===== config.mk =====
export PLATFORM = ihp-sg13g2
export DESIGN_NAME = chacha_qr_engine
export DESIGN_NICKNAME = d
export VERILOG_FILES = /design/src/rtl/chacha_pkg.sv /design/src/rtl/chacha_qr_step.sv /design/src/rtl/chacha_qr_engine.sv
export SDC_FILE = /design/constraint.sdc
export NUM_CORES = 1
export LEC_CHECK = 0
export ABC_CLOCK_PERIOD_IN_PS = 3800
export BUFFER_PORTS_ARGS = -buffer_cell sg13g2_buf_1
export CAP_MARGIN = 0
export CORE_MARGIN = 22
export CORE_UTILIZATION = 40
export CTS_CLUSTER_SIZE = 8
export DETAILED_ROUTE_END_ITERATION = 6
export HOLD_SLACK_MARGIN = 0.05
export REMOVE_ABC_BUFFERS = 1
export SYNTH_ARGS = -nofsm -noshare
export SYNTH_HDL_FRONTEND = slang
export SYNTH_HIERARCHICAL = 1
export SYNTH_SLANG_ARGS = --single-unit

===== constraint.sdc =====
create_clock -name clk -period 3.8 [get_ports clk]
set_input_delay 0.76 -clock clk [delete_from_list [all_inputs] [get_ports clk]]
set_output_delay 0.76 -clock clk [all_outputs]
set_load 0.02 [all_outputs]

===== src/rtl/chacha_pkg.sv =====
// chacha_pkg: shared state/step types and default rotate amounts for the quarter-round engine
package chacha_pkg;
    typedef enum logic [1:0] {
        LOAD    = 2'd0,
        COMPUTE = 2'd1,
        UNLOAD  = 2'd2
    } state_t;
    typedef logic [1:0] step_t;
    localparam int ROT0 = 16;
    localparam int ROT1 = 12;
    localparam int ROT2 = 8;
    localparam int ROT3 = 7;
endpackage


===== src/rtl/chacha_qr_step.sv =====
// chacha_qr_step: one combinational add-xor-rotate step (x+=y; z^=x; z<<<=rot)
module chacha_qr_step #(
    parameter int WIDTH = 32
) (
    input  logic [WIDTH-1:0] x,
    input  logic [WIDTH-1:0] y,
    input  logic [WIDTH-1:0] z,
    input  logic [6:0]       rot,
    output logic [WIDTH-1:0] x_out,
    output logic [WIDTH-1:0] z_out
);
    logic [WIDTH-1:0] t;
    assign x_out = x + y;
    assign t = z ^ x_out;
    assign z_out = (t << rot) | (t >> (7'(WIDTH) - rot));
endmodule


===== src/rtl/chacha_qr_engine.sv =====
// chacha_qr_engine: byte-serial ChaCha quarter-round engine; CHACHA_QR_FEEDFORWARD_EN adds loaded words to the result
module chacha_qr_engine
    import chacha_pkg::*;
#(
    parameter int WIDTH = 32,
    parameter int R0    = ROT0,
    parameter int R1    = ROT1,
    parameter int R2    = ROT2,
    parameter int R3    = ROT3,
    parameter int ITER  = 1
) (
    input  logic       clk,
    input  logic       rst_n,
    input  logic [7:0] in_data,
    input  logic       in_valid,
    output logic       in_ready,
    output logic [7:0] out_data,
    output logic       out_valid,
    input  logic       out_ready,
    output logic       busy
);
    localparam int NB = WIDTH / 2;
    localparam int CW = $clog2(NB);
    localparam int W4 = 4 * WIDTH;
`ifdef CHACHA_QR_FEEDFORWARD_EN
    localparam int LAST = 4 * ITER;
`else
    localparam int LAST = 4 * ITER - 1;
`endif

    state_t state;
    logic live;
    logic [CW-1:0] cnt;
    logic [9:0] cyc;
    logic [W4-1:0] st, nxt;
    logic [WIDTH-1:0] a, b, c, d, x, y, z, xn, zn;
    logic [6:0] rot;
    step_t stp;
    logic last_byte, last_cyc;

    assign {d, c, b, a} = st;
    assign stp = cyc[1:0];
    assign last_byte = cnt == CW'(NB - 1);
    assign last_cyc = cyc == 10'(LAST);

    // even steps update a/d, odd steps update c/b
    always_comb begin
        x = stp[0] ? c : a;
        y = stp[0] ? d : b;
        z = stp[0] ? b : d;
        rot = stp == 2'd0 ? 7'(R0) : stp == 2'd1 ? 7'(R1) : stp == 2'd2 ? 7'(R2) : 7'(R3);
        nxt = stp[0] ? {d, xn, zn, a} : {zn, c, b, xn};
    end

    chacha_qr_step #(.WIDTH(WIDTH)) u_step (
        .x     (x),
        .y     (y),
        .z     (z),
        .rot   (rot),
        .x_out (xn),
        .z_out (zn)
    );

`ifdef CHACHA_QR_FEEDFORWARD_EN
    logic [W4-1:0] ini, sum;
    for (genvar i = 0; i < 4; i++) begin : g_ff
        assign sum[i*WIDTH +: WIDTH] = st[i*WIDTH +: WIDTH] + ini[i*WIDTH +: WIDTH];
    end
`endif

    always_ff @(posedge clk or negedge rst_n) begin
        if (!rst_n) begin
            state <= LOAD;
            live  <= 1'b0;
            cnt   <= '0;
            cyc   <= '0;
            st    <= '0;
`ifdef CHACHA_QR_FEEDFORWARD_EN
            ini   <= '0;
`endif
        end else begin
            live <= 1'b1;
            if (state == LOAD) begin
                if (in_valid && in_ready) begin
                    st[{cnt, 3'b000} +: 8] <= in_data;
`ifdef CHACHA_QR_FEEDFORWARD_EN
                    ini[{cnt, 3'b000} +: 8] <= in_data;
`endif
                    cnt <= last_byte ? '0 : cnt + 1'b1;
                    if (last_byte) state <= COMPUTE;
                end
            end else if (state == COMPUTE) begin
                cyc <= last_cyc ? '0 : cyc + 1'b1;
                if (last_cyc) state <= UNLOAD;
`ifdef CHACHA_QR_FEEDFORWARD_EN
                st <= last_cyc ? sum : nxt;
`else
                st <= nxt;
`endif
            end else if (state == UNLOAD && out_ready) begin
                cnt <= last_byte ? '0 : cnt + 1'b1;
                if (last_byte) state <= LOAD;
            end
        end
    end

    assign in_ready  = live && state == LOAD;
    assign busy      = state == COMPUTE;
    assign out_valid = state == UNLOAD;
    assign out_data  = out_valid ? st[{cnt, 3'b000} +: 8] : 8'h00;
endmodule


==> results of run 1 <==
## sequential cells by signal (all words and copies together) (netlist names)
register and cells:
cyc 10, state 2, cnt 4, st 128
live 1
## synthesized netlist by cell type, types with 15 or more instances
| cell | number | area [sq um] |
|---|---|---|
| o21ai_1 | 290 | 2630 |
| nand2_1 | 230 | 1670 |
| buf_1 | 205 | 1490 |
| nor2_1 | 195 | 1420 |
| mux2_1 | 176 | 3190 |
| dfrbpq_1 | 145 | 7100 |
| a22oi_1 | 120 | 1300 |
| inv_1 | 118 | 642 |
| a21oi_1 | 114 | 1030 |
| nand3_1 | 106 | 962 |
| xnor2_1 | 86 | 1250 |
| a21o_1 | 69 | 876 |
| and2_1 | 68 | 617 |
| buf_2 | 64 | 581 |
| a221oi_1 | 51 | 740 |
| nand2b_1 | 49 | 445 |
| nor3_1 | 46 | 417 |
| xor2_1 | 46 | 668 |
| buf_4 | 42 | 610 |
| mux4_1 | 36 | 1370 |
| nand4_1 | 36 | 392 |
| nor4_1 | 36 | 392 |
| and3_1 | 35 | 445 |
| or2_1 | 30 | 272 |
| nand3b_1 | 17 | 216 |
| nor4_2 | 15 | 327 |
## cell families (layout without fill, tap and decap cells)
| group | count (synthesis) | count (layout) |
|---|---|---|
| compound gates | 649 | 649 |
| xor+xnor | 132 | 132 |
| buf+inv | 440 | 585 |
| flops | 145 | 145 |
| mux | 212 | 212 |
| other cells | 2 | 3 |
| simple gates | 921 | 921 |
## worst paths after layout
kind,startpoint,end,slack [ns],cells after the start
min in group asynchronous,rst_n,st[10],0.83,1
worst min-delay path,cyc[3],cyc[3],0.30,1
worst max register to register,cyc[0],st[117],0.13,20
worst min register to register,cyc[3],cyc[3],0.30,1
max in group asynchronous,rst_n,st[55],1.89,5
worst max-delay path,cyc[0],st[117],0.13,20
## stage by stage
step           setup TNS, ns  hold WS [ns]
2_1_floorplan        -455.50         0.260
3_3_place_gp          -0.207         0.272
3_5_place_dp          -0.605         0.281
4_1_cts              -0.0430         0.298
5_1_grt              -0.0246         0.319
6_report                   0         0.297
## critical path: cells and delay by family, from the launching register on
kind | cells | cell delay (ns)
compound gates | 8 | 1.31
simple gates | 6 | 0.84
buf+inv | 4 | 0.63
mux | 1 | 0.25
xor+xnor | 1 | 0.25
flops | 1 | 0.23
## placed cells by master, fill, tap and decap left out, types with 67 or more instances in the layout
master,instances
a21o_1,68
nor2_1,194
dfrbpq_1,144
nand2_1,229
nand3_1,106
a21oi_1,114
xnor2_1,86
inv_1,133
o21ai_1,290
buf_1,333
and2_1,67
a22oi_1,120
mux2_1,172
## area by class of cell
| type | count | share of cell area [%] |
|---|---|---|
| tie | 3 | 0.0625 |
| clock buffer | 49 | 6.38 |
| multi-input combinational | 1914 | 61.7 |
| sequential | 145 | 20.4 |
| inverter | 119 | 1.86 |
| clock inverter | 15 | 0.234 |
| timing repair buffer | 402 | 9.34 |
## per-layer routing
metal,global-route usage (%),part of all wire [%]
Metal2,27.2,42
Metal5,0.347,1.5
Metal3,19.1,44
Metal4,1.62,12
## timing repair
| action | in CTS | in global routing |
|---|---|---|
| setup buffers | 6 | 62 |
| resized for setup | 1 | 21 |
| gates cloned | 0 | 0 |
| pin swaps | 5 | 40 |
| endpoints found under the setup margin | 19 | 64 |
==> impl_metrics.toml, run 1 <==
[clock_network]
htreeDepth = 5
cts-buffers-inserted = 49
cts_tree = "built"
clk_pin_slew_ns = 0.02
numClockSinks = 145
hold_buffers = 0
cts_buffer_depth = 3
clock-root-buffer = "buf_16"
insertion_delay_ns = 0.29

[sta]
drv_fanout = 1
max_freq_ghz = 0.273
min_period_ns = 3.67
worst_clock_skew_ns = 0.00770
layout_setup_ws_ns = 0.134
slew-limit-headroom_pct = 64.9
period_share_pct = 96.5
tightest_slew_ns = 0.881
drv_slew = 0
finalHoldViolCount = 0
setup_viol = 0

[placed_design]
placedInstanceArea_sq_um = 31800
dpl.hpwl_mm = 82.1
gp_congestion = 0.667
dp.cells = 2515
numPortBuffers = 22
dpl_worst_slack_ns = -0.0914

[worst_setup_path]
slowest_stage = "o21ai_1"
cp-start-kind = "flip-flop"
worst_setup_path_end_kind = "flip-flop"
required_ns = 3.94
criticalPathCategory = "flip-flop to flip-flop"
arrival_ns = 3.81
critical_path.cell_chain = "buf_8, buf_1, buf_2, mux2_1, buf_1, a221oi_1, a21o_1, nand3b_1, nand2_1, nor4_1, or3_1, xor2_1, o21ai_1, nor2_1, a221oi_1, a221oi_1, o21ai_1, or2_1, a22oi_1, o21ai_1"
cp_slowest_stage_delay_ns = 0.27
path_max_fanout = 8

[routing]
ant_nets = 0
wl_metal2_mm = 42.4
avgRoutedWirePerCell_um = 38.1
drc = 0
first_pass_iters = 5
metal3_length_mm = 44.7
route.metal4.wl_mm = 12.2
wirelength_mm = 101
vias = 20400
vias_per_cell = 7.70
drt_iter0_markers = 2034

[grt]
overflow = 0
grt_usage_pct = 11.8
grt_pass1_wl_mm = 144
grt_max_degree = 22
grt_pass1_vias = 18700
antenna_found_initial = 0

[synthesis]
synthXorXnorAreaFrac_pct = 5.96
synth-seq-cells = 145
netlist_area_sq_um = 32200
synth_compound_area_share_pct = 20.7
avgSynthCellArea_sq_um = 12.9
ys_types = 40
ys_seq_area_share_pct = 22.1
synth_ff_type = "dfrbpq_1"
synthCells = 2501
yosys.area_share.simple_pct = 25.8
synth.area.mux_share_pct = 14.2
synth_comb_area_leader = "simple AND/OR/NAND/NOR gates"
yosysWarnings = 4

[final_layout]
n_antenna_cell = 0
num-fill-cells = 4868
ff_latch_area_sq_um = 7110
final_core_util_pct = 44.0
finalInstanceArea_sq_um = 34800
layout-drive-gt1-share_pct = 6.31
nets = 2646
layout.cells.non_filler = 2647
area_delta_synth_final_pct = 8.30
multi_input_area_sq_um = 21500

[run_status]
violations = "max-fanout violations"
status = "complete, but fails checks"

[die]
die_h_um = 328
taps = 0
ios = 23
core_sq_um = 79200
dieArea_sq_um = 107000
row_count = 74
die_w_um = 328
start_util_pct = 40.6

[job]
maxCapViolCount = 0

[hold_path]
hold_class = "flip-flop to flip-flop"
Power of run 1 is left out: the tool's default activity adds up to more than one toggle a clock period on the data nets, which glitch-free logic cannot reach.
==> run 2: changes to the inputs <==
ABC_CLOCK_PERIOD_IN_PS = 3370   (was 3800)
CORE_UTILIZATION = 55   (was 40)
PLACE_DENSITY = 0.74   (was unset)
clock period = 3.37 ns   (was 3.8 ns; I/O delays follow)
==> impl_metrics.toml, run 2 (synthesis results as in run 1) <==
[run_status]
status = "complete, but fails checks"
violations = "max-fanout violations, negative setup slack"

[die]
dieArea_sq_um = 81700
taps = 0
ios = 23
die_h_um = 286
start_util_pct = 55.9
row_count = 63
core_sq_um = 57500
die_w_um = 286

[worst_setup_path]
cp.buffers_inverters = 7
path_max_fanout = 8
critical_path.cell_chain = "buf_8, buf_2, o21ai_1, buf_1, buf_1, buf_1, xnor2_1, or4_1, a21o_2, buf_8, and4_1, o21ai_1, and2_1, xnor2_1, mux4_1, nor2_1, a21o_1, a21oi_1, nand4_1, buf_4, a22oi_1, o21ai_1"
criticalPathCategory = "flip-flop to flip-flop"
required_ns = 3.61
cp_top_family = "compound AO/OA/AOI/OAI gates"
arrival_ns = 3.75
worst_setup_path_end_kind = "flip-flop"
slowest_stage = "mux4_1"
cp_slowest_stage_delay_ns = 0.29
cp-start-kind = "flip-flop"

[final_layout]
reg_top3 = "st: 128 flops, cyc: 10 flops, cnt: 4 flops"
nets = 3027
final_common_cell = "buf_1"
n_antenna_cell = 0
area_delta_synth_final_pct = 17.9
ff_latch_area_sq_um = 7110
multi_input_area_sq_um = 21800
layout-drive-gt1-share_pct = 11.7
largest_register_ffs = 128
final_cell_mix = "buf_1, o21ai_1, nand2_1"
largest_register = "st"
num-fill-cells = 2899

[hold_path]
hold_class = "flip-flop to flip-flop"

[clock_network]
hold_buffers = 0
insertion_delay_ns = 0.38
cts_tree = "built"
clk_pin_slew_ns = 0.03
htreeDepth = 5
clock-root-buffer = "buf_8"
numClockSinks = 145
cts-buffers-inserted = 49
cts_buffer_depth = 3

[grt]
grt_usage_pct = 16.0
grt_pass1_wl_mm = 149
grt_max_degree = 22
grt_pass1_vias = 19900
antenna_found_initial = 0
overflow = 0

[routing]
drc = 0
vias = 22700
vias_per_cell = 7.49
avgRoutedWirePerCell_um = 34.8
ant_nets = 0
first_pass_iters = 7
wirelength_mm = 105
drt_iter0_markers = 2699

[sta]
setup_tns_ns = -2.78
drv_slew = 0
finalHoldViolCount = 0
period_share_pct = 104
timing.hold.ws_ns = 0.285
slew-limit-headroom_pct = 66.9
layout_setup_ws_ns = -0.145
worst_clock_skew_ns = 0.0107
min_period_ns = 3.51
rsz0062_at_grt = "yes"
setup_viol = 49
tightest_slew_ns = 0.830
max_freq_ghz = 0.285
drv_fanout = 1

[placed_design]
numPortBuffers = 22
gp_congestion = 0.645
dpl_worst_slack_ns = -0.363
dpl.hpwl_mm = 82.7

[job]
maxCapViolCount = 0
## run 2: cell types whose count changed in the layout (fill, tap and decap cells not counted), sizes merged
| cell | before | now |
|---|---|---|
| buf | 451 | 832 |
## run 2: path summary, 6_finish.rpt
| path | endpoint | startpoint | slack (ns) | depth (start not counted) |
|---|---|---|---|---|
| max | st[104] | cyc[0] | -0.14 | 22 |
| min | cyc[9] | cyc[9] | 0.28 | 1 |
| max reg2reg | st[104] | cyc[0] | -0.14 | 22 |
| min reg2reg | cyc[9] | cyc[9] | 0.28 | 1 |
| max in group asynchronous | st[39] | rst_n | 1.88 | 4 |
| min in group asynchronous | st[25] | rst_n | 0.83 | 2 |
## run 2: metal layers
metal | track usage [%] | vias up | routed length, um
Metal3 | 25.3 | 2106 | 44700
Metal5 | 0.321 | - | 1860
Metal4 | 2.74 | 188 | 16600
Metal1 | - | 9959 | -
Metal2 | 37.1 | 10400 | 42100
## run 2: area by class of cell
type | instances | area share (%)
inverter | 119 | 1.72
multi-input combinational | 1914 | 57.5
clock buffer | 49 | 3.97
clock inverter | 15 | 0.215
sequential | 145 | 18.7
tie | 3 | 0.0574
timing repair buffer | 783 | 17.8
## run 2: per-stage QoR
stage / instances / util (%) / instance area (sq um)
2_1_floorplan: 2181 / - / 29200
5_1_grt: 3028 / 66.0 / 37900
4_1_cts: 2891 / 63.0 / 36200
6_report: 3028 / 66.0 / 37900
3_3_place_gp: 2783 / 59.3 / 34100
3_5_place_dp: 2784 / 59.3 / 34100
## run 2: timing repair
action                                 4_1_cts  5_1_grt
endpoints found under the hold margin        0        0
pin swaps                                   42      155
setup endpoints to repair                   64       64
setup buffers                               46      143
gates resized for setup                     42      135
Power of run 2 is left out for the same reason.
==> run 3: changes to the inputs <==
CELL_PAD_IN_SITES_DETAIL_PLACEMENT = 0   (was unset)
CELL_PAD_IN_SITES_GLOBAL_PLACEMENT = 1   (was unset)
CORE_UTILIZATION = 47   (was 55)
PLACE_DENSITY = unset   (was 0.74)
PLACE_DENSITY_LB_ADDON = 0.1   (was unset)
==> impl_metrics.toml, run 3 (synthesis results as in run 1) <==
[final_layout]
final_cell_mix = "buf_1, o21ai_1, nand2_1"
reg_top3 = "st: 128 flops, cyc: 10 flops, cnt: 4 flops"
finalInstanceArea_sq_um = 37300
nets = 2947
area_delta_synth_final_pct = 15.9
largest_register_ffs = 128
final_core_util_pct = 54.8
layout-drive-gt1-share_pct = 10.6
largest_register = "st"
ff_latch_area_sq_um = 7110
n_antenna_cell = 0
final_common_cell = "buf_1"
multi_input_area_sq_um = 21700
num-fill-cells = 4081

[worst_setup_path]
cp-startpoint = "cyc[0]"
criticalPathCategory = "flip-flop to flip-flop"
arrival_ns = 3.71
cp-start-kind = "flip-flop"
slowest_stage = "nand4_1"
r2r_setup_slack_ns = -0.1
r2r-start = "cyc[0]"
reg2reg_depth = 20
cp-endpoint = "st[106]"
required_ns = 3.62
cp_slowest_stage_delay_ns = 0.34
path_max_fanout = 8
worst_setup_path_end_kind = "flip-flop"
rr_endpoint = "st[106]"
critical_path.cell_chain = "buf_8, buf_16, buf_2, mux2_2, buf_1, a221oi_1, or3_2, buf_1, and3_2, nor4_2, or4_1, xor2_1, mux4_1, inv_1, o21ai_1, a22oi_1, nand4_1, buf_4, a22oi_1, o21ai_1"

[clock_network]
insertion_delay_ns = 0.38
clock-root-buffer = "buf_8"
cts_tree = "built"
htreeDepth = 5
cts_buffer_depth = 3
numClockSinks = 145
clk_pin_slew_ns = 0.03
hold_buffers = 0
cts-buffers-inserted = 49

[routing]
drc = 0
ant_nets = 0
vias_per_cell = 7.27
drt_iter0_markers = 2101
first_pass_iters = 5
avgRoutedWirePerCell_um = 37.8
vias = 21400
wirelength_mm = 111

[placed_design]
numPortBuffers = 22
dpl.hpwl_mm = 90.4
placedInstanceArea_sq_um = 33900
dpl_worst_slack_ns = -0.314
gp_congestion = 0.598

[job]
maxCapViolCount = 0

[sta]
tightest_slew_ns = 0.866
finalHoldViolCount = 0
setup_viol = 7
period_share_pct = 103
worst_clock_skew_ns = 0.0123
drv_slew = 0
min_period_ns = 3.47
drv_fanout = 1
rsz0062_at_grt = "yes"
layout_setup_ws_ns = -0.0952
slew-limit-headroom_pct = 65.5
max_freq_ghz = 0.289

[grt]
grt_pass1_vias = 19900
grt_pass1_wl_mm = 156
overflow = 0
grt_max_degree = 22
antenna_found_initial = 0
grt_usage_pct = 15.0

[die]
row_count = 69
start_util_pct = 47.2
core_sq_um = 68100
die_w_um = 306
dieArea_sq_um = 93400
die_h_um = 306
ios = 23
taps = 0

[run_status]
violations = "max-fanout violations, negative setup slack"
status = "complete, but fails checks"

[hold_path]
hold_class = "flip-flop to flip-flop"
==> run 3: changes by cell type in the layout (fill, tap and decap cells not counted), sizes merged <==
cell / change
buf: -80
==> run 3: layout make-up <==
| cell class | instances | share of cell area (%) |
|---|---|---|
| multi-input combinational | 1914 | 58.1 |
| tie | 3 | 0.0584 |
| clock buffer | 49 | 4.03 |
| sequential | 145 | 19.1 |
| inverter | 119 | 1.74 |
| timing repair buffer | 703 | 16.8 |
| clock inverter | 15 | 0.219 |
==> run 3: worst min-delay path by stage <==
stage | startpoint | end | slack [ns] | cells after the start
after floorplan | cyc[9] | cyc[9] | 0.26 | 1
after CTS | cyc[9] | cyc[9] | 0.28 | 1
after global routing | cyc[9] | cyc[9] | 0.30 | 1
after detailed placement | cnt[3] | cnt[3] | 0.28 | 1
final | cyc[9] | cyc[9] | 0.28 | 1
after global placement | cnt[3] | cnt[3] | 0.27 | 1
==> run 3: timing repair <==
item	CTS	global route
gates cloned	0	0
endpoints found under the setup margin	62	64
setup buffers	50	105
pin swaps	40	98
gates resized for setup	35	89
==> run 3: per-stage QoR <==
step / hold slack, ns / TNS (ns) / std cells
after global placement: 0.269 / -4.34 / 2739
after floorplan: 0.260 / -513.21 / 2181
after global routing: 0.296 / -8.73 / 2948
after CTS: 0.283 / 0 / 2851
after detailed placement: 0.278 / -6.50 / 2739
final: 0.277 / -0.260 / 2948
==> run 3: metal layers <==
metal | track usage (%) | up-vias | routed length (um)
Metal1 | - | 9804 | -
Metal2 | 34.4 | 10200 | 49000
Metal3 | 24.9 | 1355 | 51000
Metal4 | 1.34 | 93 | 10300
Metal5 | 0.253 | - | 1050
==> run 3: worst max-delay path: cells and delay by family, from the launching register on <==
family	cells	cell delay, ns
multiplexers	2	0.46
buffers and inverters	7	0.74
flip-flops	1	0.20
AO/OA/AOI/OAI	5	0.64
XOR/XNOR	1	0.15
AND/OR/NAND/NOR	5	1.14
Power of run 3 is left out for the same reason.
